==> config.mk <==
export PLATFORM = asap7
export DESIGN_NAME = multu_seq
export DESIGN_NICKNAME = d
export VERILOG_FILES = /design/src/rtl/multu_seq.sv
export SDC_FILE = /design/constraint.sdc
export NUM_CORES = 1
export LEC_CHECK = 0
export BUFFER_PORTS_ARGS = -buffer_cell BUFx2_ASAP7_75t_R
export CAP_MARGIN = 20
export CORE_MARGIN = 0.5
export CORE_UTILIZATION = 57
export CORNER = TC
export CTS_BUF_LIST = BUFx8_ASAP7_75t_R
export DETAILED_ROUTE_END_ITERATION = 6
export GPL_TIMING_DRIVEN = 0
export PLACE_DENSITY = 0.8
export REMOVE_ABC_BUFFERS = 1
export SLEW_MARGIN = 20
export SYNTH_ARGS = -nofsm -noshare
export SYNTH_HDL_FRONTEND = slang
export SYNTH_SLANG_ARGS = --single-unit
==> constraint.sdc <==
# times in ps, capacitances in fF
create_clock -name clk -period 450 [get_ports clk]
set_input_delay 45 -clock clk [delete_from_list [all_inputs] [get_ports clk]]
set_output_delay 45 -clock clk [all_outputs]
set_load 1 [all_outputs]
==> src/rtl/multu_seq.sv <==
// Sequential shift-add multiplier producing a 2*WIDTH-bit product into HI/LO.
// Fixed latency with a start/busy/done handshake, signed (MULT) or unsigned (MULTU).
module multu_seq #(
   parameter int unsigned WIDTH = 32
) (
   input  logic             clk,
   input  logic             multurst_n,
   input  logic             multustart,
   input  logic             multusgn,
   input  logic [WIDTH-1:0] multua,
   input  logic [WIDTH-1:0] multub,
   output logic             multubusy,
   output logic             multudone,
   output logic [WIDTH-1:0] multuhi,
   output logic [WIDTH-1:0] multulo
);

   localparam int unsigned PW = 2 * WIDTH;
   localparam int unsigned CW = $clog2(WIDTH);
   localparam logic [CW-1:0] LAST = CW'(WIDTH - 1);

   typedef enum logic [1:0] {StIdle, StRun, StFix, StDone} state_t;

   state_t           state_q, state_d;
   logic [PW-1:0]    acc_q, acc_d;
   logic [PW-1:0]    mcand_q, mcand_d;
   logic [WIDTH-1:0] mplier_q, mplier_d;
   logic [CW-1:0]    count_q, count_d;
   logic             neg_q, neg_d;
   logic [WIDTH-1:0] hi_q, hi_d;
   logic [WIDTH-1:0] lo_q, lo_d;

   logic [WIDTH-1:0] abs_a;
   logic [WIDTH-1:0] abs_b;
   logic [PW-1:0]    prod;

   // Magnitude of the most negative value (2^(WIDTH-1)) is representable as unsigned.
   always_comb begin
      abs_a = multua;
      abs_b = multub;
      if (multusgn && multua[WIDTH-1]) begin
         abs_a = ~multua + WIDTH'(1);
      end
      if (multusgn && multub[WIDTH-1]) begin
         abs_b = ~multub + WIDTH'(1);
      end
   end

   always_comb begin
      prod = acc_q;
      if (neg_q) begin
         prod = ~acc_q + PW'(1);
      end
   end

   always_comb begin
      state_d  = state_q;
      acc_d    = acc_q;
      mcand_d  = mcand_q;
      mplier_d = mplier_q;
      count_d  = count_q;
      neg_d    = neg_q;
      hi_d     = hi_q;
      lo_d     = lo_q;
      unique case (state_q)
         StIdle: begin
            if (multustart) begin
               mcand_d  = {{WIDTH{1'b0}}, abs_a};
               mplier_d = abs_b;
               neg_d    = multusgn & (multua[WIDTH-1] ^ multub[WIDTH-1]);
               acc_d    = '0;
               count_d  = '0;
               state_d  = StRun;
            end
         end
         StRun: begin
            // The shifting multiplicand stands in for (multiplicand << count).
            if (mplier_q[0]) begin
               acc_d = acc_q + mcand_q;
            end
            mcand_d  = mcand_q << 1;
            mplier_d = mplier_q >> 1;
            count_d  = count_q + CW'(1);
            if (count_q == LAST) begin
               state_d = StFix;
            end
         end
         StFix: begin
            hi_d    = prod[PW-1:WIDTH];
            lo_d    = prod[WIDTH-1:0];
            state_d = StDone;
         end
         StDone: begin
            state_d = StIdle;
         end
         default: begin
            state_d = StIdle;
         end
      endcase
   end

   always_ff @(posedge clk or negedge multurst_n) begin
      if (!multurst_n) begin
         state_q  <= StIdle;
         acc_q    <= '0;
         mcand_q  <= '0;
         mplier_q <= '0;
         count_q  <= '0;
         neg_q    <= 1'b0;
         hi_q     <= '0;
         lo_q     <= '0;
      end else begin
         state_q  <= state_d;
         acc_q    <= acc_d;
         mcand_q  <= mcand_d;
         mplier_q <= mplier_d;
         count_q  <= count_d;
         neg_q    <= neg_d;
         hi_q     <= hi_d;
         lo_q     <= lo_d;
      end
   end

   assign multubusy = (state_q != StIdle);
   assign multudone = (state_q == StDone);
   assign multuhi   = hi_q;
   assign multulo   = lo_q;

endmodule

## After elaboration in Yosys (flattened, before gate mapping)

Index checks and enable logic that the tools add are counted.

| operators by class | value |
|---|---|
| $add $sub $neg | 5 |
| equality and inequality tests | 7 |
| multiplexer cells | 15 |
| bitwise gates (word level) | 5 |
| reductions and logical operators | 9 |

Operators by type and width:

| kind | number |
|---|---|
| 64-bit two-way mux | 4 |
| 64-bit case mux with 2 select lines | 2 |
| 32-bit two-way mux | 3 |
| 32-bit by 1-bit adder with 32-bit output, second input constant | 2 |
| 64-bit by 1-bit adder with 64-bit output, second input constant | 1 |
| 64-bit adder | 1 |
| 32-bit NOT | 2 |
| 64-bit NOT | 1 |
| 32-bit case mux with 2 select lines | 1 |
| 5-bit case mux with 2 select lines | 1 |
| 2-bit case mux with 4 select lines | 1 |
| 2-bit inequality test, second input constant | 3 |
| 2-bit AND reduction | 3 |
| 5-bit by 1-bit adder with 5-bit output, second input constant | 1 |
| 5-bit equality test, second input constant | 1 |
| 5-bit two-way mux | 1 |
| 2-bit equality test, second input constant | 2 |
| 2-bit two-way mux | 2 |
| 2-bit nonzero test | 2 |
| 3-bit AND reduction | 1 |
| 2-bit by 1-bit equality test with 1-bit output, second input constant | 1 |
| 1-bit logical AND | 2 |
| 2-bit logical NOT | 1 |
| 1-bit AND | 1 |
| 1-bit XOR | 1 |

| word-level totals | value |
|---|---|
| bits in registers | 232 |
| bits of input ports | 68 |
| word-level logic and storage cells | 49 |

## Longest topological paths before layout

Gate-level depths: netlist of the first run.

| logic depth | value |
|---|---|
| depth after elaboration | 5 |
| depth in mapped cells | 12 |
| depth with buffers taken out | 11 |

## Worst setup path after synthesis of the first run

OpenSTA, ideal clock, no wires.

| timing path | value |
|---|---|
| path type | reg2reg |
| start point | reg acc_q[1] |
| end point | reg acc_q[62] |
| setup time | 26.1 ps |
| arrival | 421.6 ps |
| data required time | 423.9 ps |
| path slack | 2.4 ps |
| cell stages (with the launch flop) | 12 |
| path buffers | 0 |
| clock period less this slack | 447.6 ps |
| path through | DFFASRHQNx1 -> INVx1 -> FAx1 -> OA211x2 -> OR5x1 -> AOI21x1 -> AOI211x1 -> OA211x2 -> OA211x2 -> XOR2x2 -> OA21x2 -> OAI21x1 |

| between the ends | value |
|---|---|
| cells in the longest elaborated chain, start to end | 3 |

RTL lines:

| item | RTL line | RTL |
|---|---|---|
| start, declared | 25 | `logic [PW-1:0] acc_q, acc_d;` |
| start signal, assigned | 105 | `acc_q <= '0;` |
| start signal, assigned | 114 | `acc_q <= acc_d;` |
| 64-bit adder | 79 | `acc_d = acc_q + mcand_q;` |
| 64-bit two-way mux | 78 | `if (mplier_q[0]) begin` |
| 64-bit case mux with 2 select lines | 65 | `unique case (state_q)` |

Every way passes these cells. The select of a mux whose other input is x is not followed.
A chain may end at the register's enable or synchronous reset.

## Worst setup path after layout of the first run

| timing path | value |
|---|---|
| start point | reg mcand_q[0] |
| end point | reg acc_q[46] |

| between the ends | value |
|---|---|
| cells in the longest elaborated chain, start to end | 3 |

RTL lines:

| item | RTL line | RTL |
|---|---|---|
| start, declared | 26 | `logic [PW-1:0] mcand_q, mcand_d;` |
| start signal, assigned | 115 | `mcand_q <= mcand_d;` |
| 64-bit adder | 79 |  |
| 64-bit two-way mux | 78 |  |
| 64-bit case mux with 2 select lines | 65 |  |

Every way passes these cells. The select of a mux whose other input is x is not followed.

==> results of run 1 <==
cells by family (layout without fill, tap and decap cells):
logic type / count (synthesis) / after routing
xor+xnor: 236 / 236
buf+inv: 359 / 485
fa+ha+maj: 26 / 26
flops: 232 / 232
simple gates: 628 / 629
compound gates: 776 / 776
other cells: 1 / 232
critical path, cell delays in order (launching register included):
cell	delay (ps)
DFFASRHQNx1	68
NOR2x1	21
FAx1	31
OA211x2	50
OR5x1	48
AOI21x1	22
AOI211x1	29
OA211x2	46
OA211x2	35
XNOR2x2	33
AO21x1	20
OA21x2	21
timing repair:
item,4_1_cts,5_1_grt
pin swaps,10,19
hold endpoints to repair,88,3
endpoints found under the setup margin,99,17
gates resized for setup,10,5
cloned,1,0
setup buffers,33,40
hold buffers,18,3
metrics by stage:
| step | cell area [um2] | power, mW |
|---|---|---|
| floorplan | 296 | 3.83 |
| global placement | 311 | 4.40 |
| detailed placement | 319 | 4.66 |
| CTS | 332 | 5.27 |
| global route | 336 | 5.55 |
| finish | 336 | 5.38 |
registers in the layout (all words and copies together) (netlist names):
name and count:
acc_q 64, mcand_q 64, mplier_q 32, multuhi 32
multulo 32, count_q 5, state_q 2, neg_q 1
report_power, final:
| group | internal (mW) | switching (mW) |
|---|---|---|
| sequential | 0.897 | 0.455 |
| clock | 0.313 | 0.233 |
| combinational | 1.81 | 1.67 |
| total | 3.01 | 2.36 |
how the worst min path moves through the flow:
stage / to / slack (ps) / cells past startpoint
after detailed placement: mplier_q[5] / 57 / 1
after global placement: mplier_q[4] / 56 / 1
final: mcand_q[16] / 5 / 4
after global routing: mcand_q[21] / 0.03 / 4
after CTS: mcand_q[16] / 0.06 / 4
after floorplan: acc_q[0] / 24 / 0
cells in the final DEF (no fill, tap or decap), types with 10 or more instances in the layout:
| master | instances |
|---|---|
| NAND2x1 | 74 |
| OA211x2 | 31 |
| AND4x1 | 89 |
| OA22x2 | 27 |
| OR2x2 | 54 |
| DFFASRHQNx1 | 232 |
| AOI221x1 | 12 |
| AO221x1 | 23 |
| INVx1 | 166 |
| BUFx6f | 44 |
| AOI22x1 | 10 |
| AO21x1 | 239 |
| OAI22x1 | 51 |
| TIEHIx1 | 232 |
| BUFx2 | 153 |
| XNOR2x2 | 129 |
| NOR3x1 | 11 |
| OR5x1 | 12 |
| AOI211x1 | 23 |
| XOR2x2 | 107 |
| NOR2x1 | 44 |
| OAI21x1 | 107 |
| AND3x1 | 85 |
| AND2x2 | 159 |
| OA21x2 | 158 |
| AOI21x1 | 29 |
| BUFx8 | 42 |
| OR3x1 | 61 |
| BUFx3 | 68 |
| OA222x2 | 32 |
| AO211x2 | 10 |
| OR4x1 | 19 |
| MAJx2 | 25 |
routing by layer:
| layer | GRT usage [%] | vias up | share of wire (%) |
|---|---|---|---|
| M1 | - | 8477 | - |
| M2 | 32.7 | 13000 | 34 |
| M3 | 29.5 | 1701 | 51 |
| M4 | 3.20 | 169 | 12 |
| M5 | 2.39 | 4 | 2.4 |
| M6 | 0 | 0 | 0.044 |
| M7 | 0 | - | 0 |
final cells by class:
cell class              count  area [um2]  share of cell area, %
inverters                 159        7.00                   2.08
repair buffers            273        26.2                   7.81
flip-flops and latches    232        87.9                   26.2
well taps                 168        4.90                   1.46
clock inverters            12       0.875                  0.260
multi-input cells        1667         192                   57.1
clock buffers              41        7.17                   2.14
tie cells                 232        10.1                   3.02
==> results.toml, run 1 <==
[clock_network]
clk_path_buf_depth = 3
clock-root-buffer = "BUFx8"
clk_pin_slew_ps = 16
htreeDepth = 1
cts.sinks = 232
cts_buffers = 30
clock_latency_ps = 90
cts_tree = "done"

[timing]
slew_headroom_pct = 32.8
fin_crit_sh_pct = 99.8
finalMaxSlewViolations = 0
finClkSkew_ps = 8.93
holdWs_ps = 4.69
period_needed_ps = 449
setup_viol = 0
layout_setup_ws_ps = 0.695
finalSetupTns_ps = 0
fmax_mhz = 2230
rsz0062_at_grt = "yes"
tightest_slew_ps = 215
finalHoldViolations = 0

[synth]
synth_compound_area_share_pct = 30.2
synth_top_area_share_pct = 29.3
ys_seq_elements = 232
synthArstFlopShare_pct = 100
synth-simple-area-share_pct = 19.6
ys.flop_type = "DFFASRHQNx1"
synth_comb_area_leader = "compound AO/OA/AOI/OAI gates"
ys_top_cells_by_area = "DFFASRHQNx1, AO21x1, XNOR2x2, XOR2x2, OA21x2"
syn_area_per_cell_um2 = 0.133
syn_inst = 2258
synth_common_cells = "AO21x1, DFFASRHQNx1, BUFx2"
synth_fa_ha_area_share_pct = 1.16
synth_xor_area_share_pct = 12.6
ys_types = 43
ys_seq_area_share_pct = 29.3
ys_warn_count = 1
synth_most_common_cell = "AO21x1"
synth_top_cell_by_area = "DFFASRHQNx1"
netlist_area_um2 = 301

[floorplanning]
ios = 134
die_h_um = 24.0
core_area_um2 = 519
initial_core_util_pct = 57.9
rows = 84
die_w_um = 24.0
die_area_um2 = 574

[detailed_routing]
routedWlPerCell_um = 2.47
first_iter_violations = 630
viasPerCell = 8.38
drc = 0
wl_m2_um = 2330
ant_nets = 0
dr_wl_m3_um = 3520
first_pass_iters = 6
drt-total-wl_um = 6870
vias = 23300
wl_m4_um = 846

[power]
power_per_cell_area_nw_per_um2 = 16000
ir_worst_vdd_v = 0.00567
p_leak_nw = 272

[placement]
port_buffers = 133
place_congestion = 0.614
dp_cells = 2636
hpwlAfterDp_um = 5120
pre_cts_ws_ps = -156

[setup_path]
r2r_start = "mcand_q[0]"
r2r_slack_ps = 0.7
cp-start-kind = "flip-flop"
cp.arrival_ps = 516
rr_endpoint = "acc_q[46]"
crit_required_ps = 517
r2r_cells = 11
cp-endpoint = "acc_q[46]"
end_kind = "flip-flop"
criticalPathCategory = "reg -> reg"
critical_path.startpoint = "mcand_q[0]"
worstPathMaxFanout = 3

[run_status]
status = "completed"

[cells_and_area]
syn_to_final_growth_pct = 11.8
postLayoutCoreUtil_pct = 64.7
layout-drive-gt1-share_pct = 41.0
antennaDiodeCount = 0
instances_no_fill = 2784
fillers = 2607
fin_nets = 2664

[run]
drv_cap = 0

[global_routing]
track_usage_pct = 14.0
grt_max_degree = 83
grt_pass1_vias = 20500
grt_pass1_wl_um = 10600
grt-ovfl-total = 0

[min_path]
hp-class = "in -> reg"
hold_start = "multua[16]"
(Power assumes the default switching activity.)
==> run 2, diff against run 1 <==
ABC_AREA = 1   (was unset)
==> results.toml, run 2 <==
[setup_path]
end_kind = "flip-flop"
cpMaxStageDelayCell = "DFFASRHQNx1"
cp.arrival_ps = 501
cp-start-kind = "flip-flop"
worstPathMaxFanout = 32
cp_common_cell = "BUFx6f"
worst-path-buf-inv = 8
criticalPathCategory = "reg -> reg"
critPathMaxStageDelay_ps = 73
crit_chain = "BUFx3 > NOR2x1 > BUFx6f > BUFx6f > BUFx6f > BUFx6f > BUFx6f > INVx5 > BUFx16f > AO32x1 > OAI21x1"
crit_family = "buffers and inverters"
crit_required_ps = 515

[clock_network]
clk_pin_slew_ps = 15
clock_latency_ps = 88
clock-root-buffer = "BUFx8"
cts_buffers = 29
clk_path_buf_depth = 3
cts.sinks = 232
cts_tree = "done"
htreeDepth = 1

[timing]
finClkSkew_ps = 7.10
finalHoldViolations = 0
rsz0062_at_grt = "no"
fmax_mhz = 2290
tightest_slew_ps = 203
setup_viol = 0
slew_headroom_pct = 36.6
finalMaxSlewViolations = 0
fin_crit_sh_pct = 96.9
layout_setup_ws_ps = 14.1
period_needed_ps = 436

[synth]
synth_common_cells = "INVx1, NOR2x1, AO21x1"
ys_top_cells_by_area = "DFFASRHQNx1, OAI21x1, XOR2x2, NOR2x1, AO21x1"
synth_most_common_cell = "INVx1"
ys_types = 44
ys.flop_type = "DFFASRHQNx1"
ys_warn_count = 1
syn_inst = 2414
synthArstFlopShare_pct = 100
syn_area_per_cell_um2 = 0.125
synth_top_area_share_pct = 29.1
ys_seq_area_share_pct = 29.1
synth_top_cell_by_area = "DFFASRHQNx1"
netlist_area_um2 = 302
ys_seq_elements = 232

[cells_and_area]
layout_commonest_cell = "INVx1"
layout-drive-gt1-share_pct = 23.8
layout_common_cells = "INVx1, NOR2x1, AO21x1"
fillers = 2794
postLayoutCoreUtil_pct = 63.3
antennaDiodeCount = 0
syn_to_final_growth_pct = 10.4
fin_nets = 2830
reg.largest.list = "acc_q: 64 flops, mcand_q: 64 flops"

[floorplanning]
die_h_um = 24.0
rows = 85
initial_core_util_pct = 57.3
die_area_um2 = 577
die_w_um = 24.0
core_area_um2 = 527
ios = 134

[detailed_routing]
routedWlPerCell_um = 2.21
dr_wl_m3_um = 3220
ant_nets = 0
vias = 21900
wl_m4_um = 666
first_pass_iters = 4
viasPerCell = 7.41
wl_m2_um = 2470
drt-total-wl_um = 6530
drc = 0
first_iter_violations = 435

[global_routing]
grt_pass1_vias = 20300
grt-ovfl-total = 0
use_m3_pct = 28.0
use_m2_pct = 34.2
m4_usage_pct = 2.01
grt.busiest_layer = "M2"
grt_pass1_wl_um = 10300
track_usage_pct = 13.6
grt_max_degree = 85

[placement]
port_buffers = 133
pre_cts_ws_ps = -187
hpwlAfterDp_um = 5310
place_congestion = 0.617

[power]
ir_worst_vdd_v = 0.00506
power_per_cell_area_nw_per_um2 = 15400
p_leak_nw = 248

[run_status]
status = "completed"

[min_path]
hp-class = "in -> reg"

[run]
drv_cap = 0
==> run 2: kinds of logic (layout without fill, tap and decap cells) <==
logic type / after synthesis / in the layout / share of synthesized area (%)
other cells: 1 / 232 / 0.0145
fa+ha+maj: 3 / 3 / 0.154
xor+xnor: 212 / 212 / 11.3
simple gates: 760 / 760 / 23.9
buf+inv: 453 / 591 / 8.48
flops: 232 / 232 / 29.1
compound gates: 753 / 753 / 26.9
==> run 2: worst register-to-register path, stage delays in order, from the launching register on <==
cell	delay [ps]
DFFASRHQNx1	73
BUFx3	34
NOR2x1	23
BUFx6f	28
BUFx6f	27
BUFx6f	30
BUFx6f	28
BUFx6f	29
INVx5	29
BUFx16f	46
AO32x1	57
OAI21x1	10
==> run 2: worst paths after layout <==
path	startpoint	end	slack (ps)	cells after the start
max reg2reg	state_q[0]	mcand_q[1]	14	11
min reg2reg	mplier_q[2]	mplier_q[2]	56	1
min in group asynchronous	multurst_n	multulo[12]	13	4
max	state_q[0]	mcand_q[1]	14	11
min	multub[27]	mplier_q[27]	6	5
max in group asynchronous	multurst_n	mcand_q[21]	349	4
==> run 2: report_power, final <==
part	internal, mW	leakage [nW]	total (mW)	switching [mW]
clock network	0.278	9.41	0.507	0.229
logic	1.56	202	3.38	1.82
registers	0.885	36.9	1.25	0.363
total	2.72	248	5.13	2.41
==> run 2: repair_timing <==
item                                   CTS  global route
setup buffers                            6             4
hold buffers                            18             0
cloned                                   0             1
endpoints found under the hold margin   54             0
gates resized for setup                  7             5
setup endpoints to repair              218            49
==> run 2: layout make-up <==
type	instances	area, um2	area share, %
Multi-Input combinational cell	1728	189	56.5
Sequential cell	232	87.9	26.4
Timing Repair Buffer	198	19.3	5.79
Inverter	339	15.3	4.58
Tie cell	232	10.1	3.04
Clock buffer	36	6.30	1.89
Tap cell	170	4.96	1.49
Clock inverter	17	0.962	0.289
Timing Repair inverter	1	0.0583	0.0175
==> run 2: metrics by stage <==
step                total power, mW  setup TNS (ps)  hold slack, ps  instances  area, um2
floorplan                      4.01          -64804            23.8       2531        302
global placement               4.46         -124024            56.1       2834        316
detailed placement             4.58          -26114            53.8       2871        324
CTS                            5.11               0           0.266       2948        333
global route                   5.32               0           0.795       2953        333
finish                         5.13               0            5.53       2953        333
==> run 2: per-layer routing <==
metal | share of wire (%) | vias up
M4 | 10 | 142
M6 | 0.18 | 0
M7 | 0 | -
M2 | 38 | 12000
M5 | 2.4 | 6
M1 | - | 8298
M3 | 49 | 1401
==> run 3, diff against run 2 <==
CORE_UTILIZATION = 65   (was 57)
PLACE_DENSITY = 0.86   (was 0.8)
clock period = 565 ps   (was 450 ps; I/O delays follow)
==> results.toml, run 3 (synthesized netlist as in run 2, its figures left out) <==
[clock_network]
cts_buffers = 29
clock_latency_ps = 85
clock-root-buffer = "BUFx8"
htreeDepth = 1
clk_pin_slew_ps = 16
clk_path_buf_depth = 3
cts_tree = "done"
cts.sinks = 232

[setup_path]
cp_common_cell = "AO21x1"
cp.arrival_ps = 587
worstPathMaxFanout = 84
criticalPathCategory = "reg -> reg"
cpMaxStageDelayCell = "DFFASRHQNx1"
crit_required_ps = 626
critPathMaxStageDelay_ps = 90
crit_chain = "BUFx6f > INVx2 > OR3x1 > AND2x2 > INVx3 > AO21x1 > AO21x1 > OAI21x1"
cp-start-kind = "flip-flop"
end_kind = "flip-flop"

[power]
ir_worst_vdd_v = 0.00615
pwr-share-clk_pct = 9.3
power_mw = 4.05
seqPwrFrac_pct = 24.6
power_per_cell_area_nw_per_um2 = 12200
p_leak_nw = 245
p_comb_share_pct = 66.0
internal_power_mw = 2.14
swShare_pct = 47.1
p_switching_mw = 1.90

[timing]
fmax_mhz = 1900
period_needed_ps = 526
finalMaxSlewViolations = 0
tightest_slew_ps = 228
slew_headroom_pct = 28.7
rsz0062_at_grt = "no"
finalHoldViolations = 0
finClkSkew_ps = 5.94
fin_crit_sh_pct = 93.1
setup_viol = 0

[global_routing]
grt_pass1_wl_um = 10000
track_usage_pct = 15.1
grt_pass1_vias = 19900
grt_max_degree = 85
grt-ovfl-total = 0

[floorplanning]
rows = 79
die_w_um = 22.6
die_area_um2 = 509
ios = 134
die_h_um = 22.6
initial_core_util_pct = 65.9
core_area_um2 = 458

[cells_and_area]
fillers = 2327
reg.largest.list = "acc_q: 64 flops, mcand_q: 64 flops"
syn_to_final_growth_pct = 9.37
layout-drive-gt1-share_pct = 22.8
postLayoutCoreUtil_pct = 72.0
layout_common_cells = "INVx1, NOR2x1, AO21x1"
fin_nets = 2806
layout_commonest_cell = "INVx1"
antennaDiodeCount = 0

[detailed_routing]
routedWlPerCell_um = 2.20
vias = 21900
viasPerCell = 7.51
drc = 0
first_pass_iters = 4
drt-total-wl_um = 6390
ant_nets = 0
first_iter_violations = 514

[min_path]
hp-class = "in -> reg"

[run]
drv_cap = 0

[placement]
port_buffers = 133
hpwlAfterDp_um = 5250
place_congestion = 0.623

[run_status]
status = "completed"
==> run 3: worst max-delay path, delay by kind of cell, from the launching register on <==
kind                   cells  cell delay (ps)
and+or+nand+nor            2              123
AOI/OAI and AO/OA          3               83
DFF                        1               90
buffers and inverters      3              148
==> run 3: final cells by class <==
cell class                 count  area, um2  share of cell area (%)
sequential                   232       87.9                    26.6
clock inverter                13      0.758                   0.230
tie                          232       10.1                    3.07
timing repair buffer         175       17.5                    5.30
clock buffer                  33       5.77                    1.75
tap                          158       4.61                    1.39
inverter                     339       15.1                    4.59
multi-input combinational   1728        188                    57.0
==> run 3: power by group through the flow <==
stage / combinational, mW / clock [mW] / sequential [mW]
floorplan: 2.24 / 0 / 0.952
global placement: 2.53 / 0 / 1.01
detailed placement: 2.63 / 0 / 1.00
CTS: 2.65 / 0.381 / 0.993
global route: 2.78 / 0.398 / 1.01
finish: 2.67 / 0.378 / 0.995
==> run 3: per-layer routing <==
metal  global-route usage, %  part of all wire [%]  wire, um
M7                         0                     0         0
M6                         0                     0         0
M5                      2.02                   1.8       115
M4                      2.34                    11       720
M3                      31.8                    51      3260
M2                      37.6                    36      2300
==> run 3: through the flow <==
stage	std cells	cell area (um2)	setup TNS [ps]	setup WS, ps	hold slack (ps)
detailed placement	2858	323	-1674	-43.1	56.8
floorplan	2531	302	-38786	-342	35.3
global placement	2822	316	-90554	-656	56.0
finish	2910	330	0	39.1	4.33
global route	2910	330	0	26.6	0.927
CTS	2908	330	0	6.21	0.473
==> run 3: path summary, 6_finish.rpt <==
kind / from / to / slack [ps] / depth (start not counted)
hold reg to reg: mplier_q[28] / mplier_q[28] / 56 / 1
setup / recovery: state_q[1] / mcand_q[9] / 39 / 8
setup reg to reg: state_q[1] / mcand_q[9] / 39 / 8
min in group asynchronous: multurst_n / mplier_q[28] / 7 / 3
hold / removal: multub[26] / mplier_q[26] / 4 / 4
max in group asynchronous: multurst_n / multulo[9] / 423 / 4
==> run 3: repair_timing <==
action                     4_1_cts  5_1_grt
hold endpoints to repair        39        0
hold buffers                     3        0
gates resized for setup          2        0
setup endpoints to repair      123       16
setup buffers                    1        2
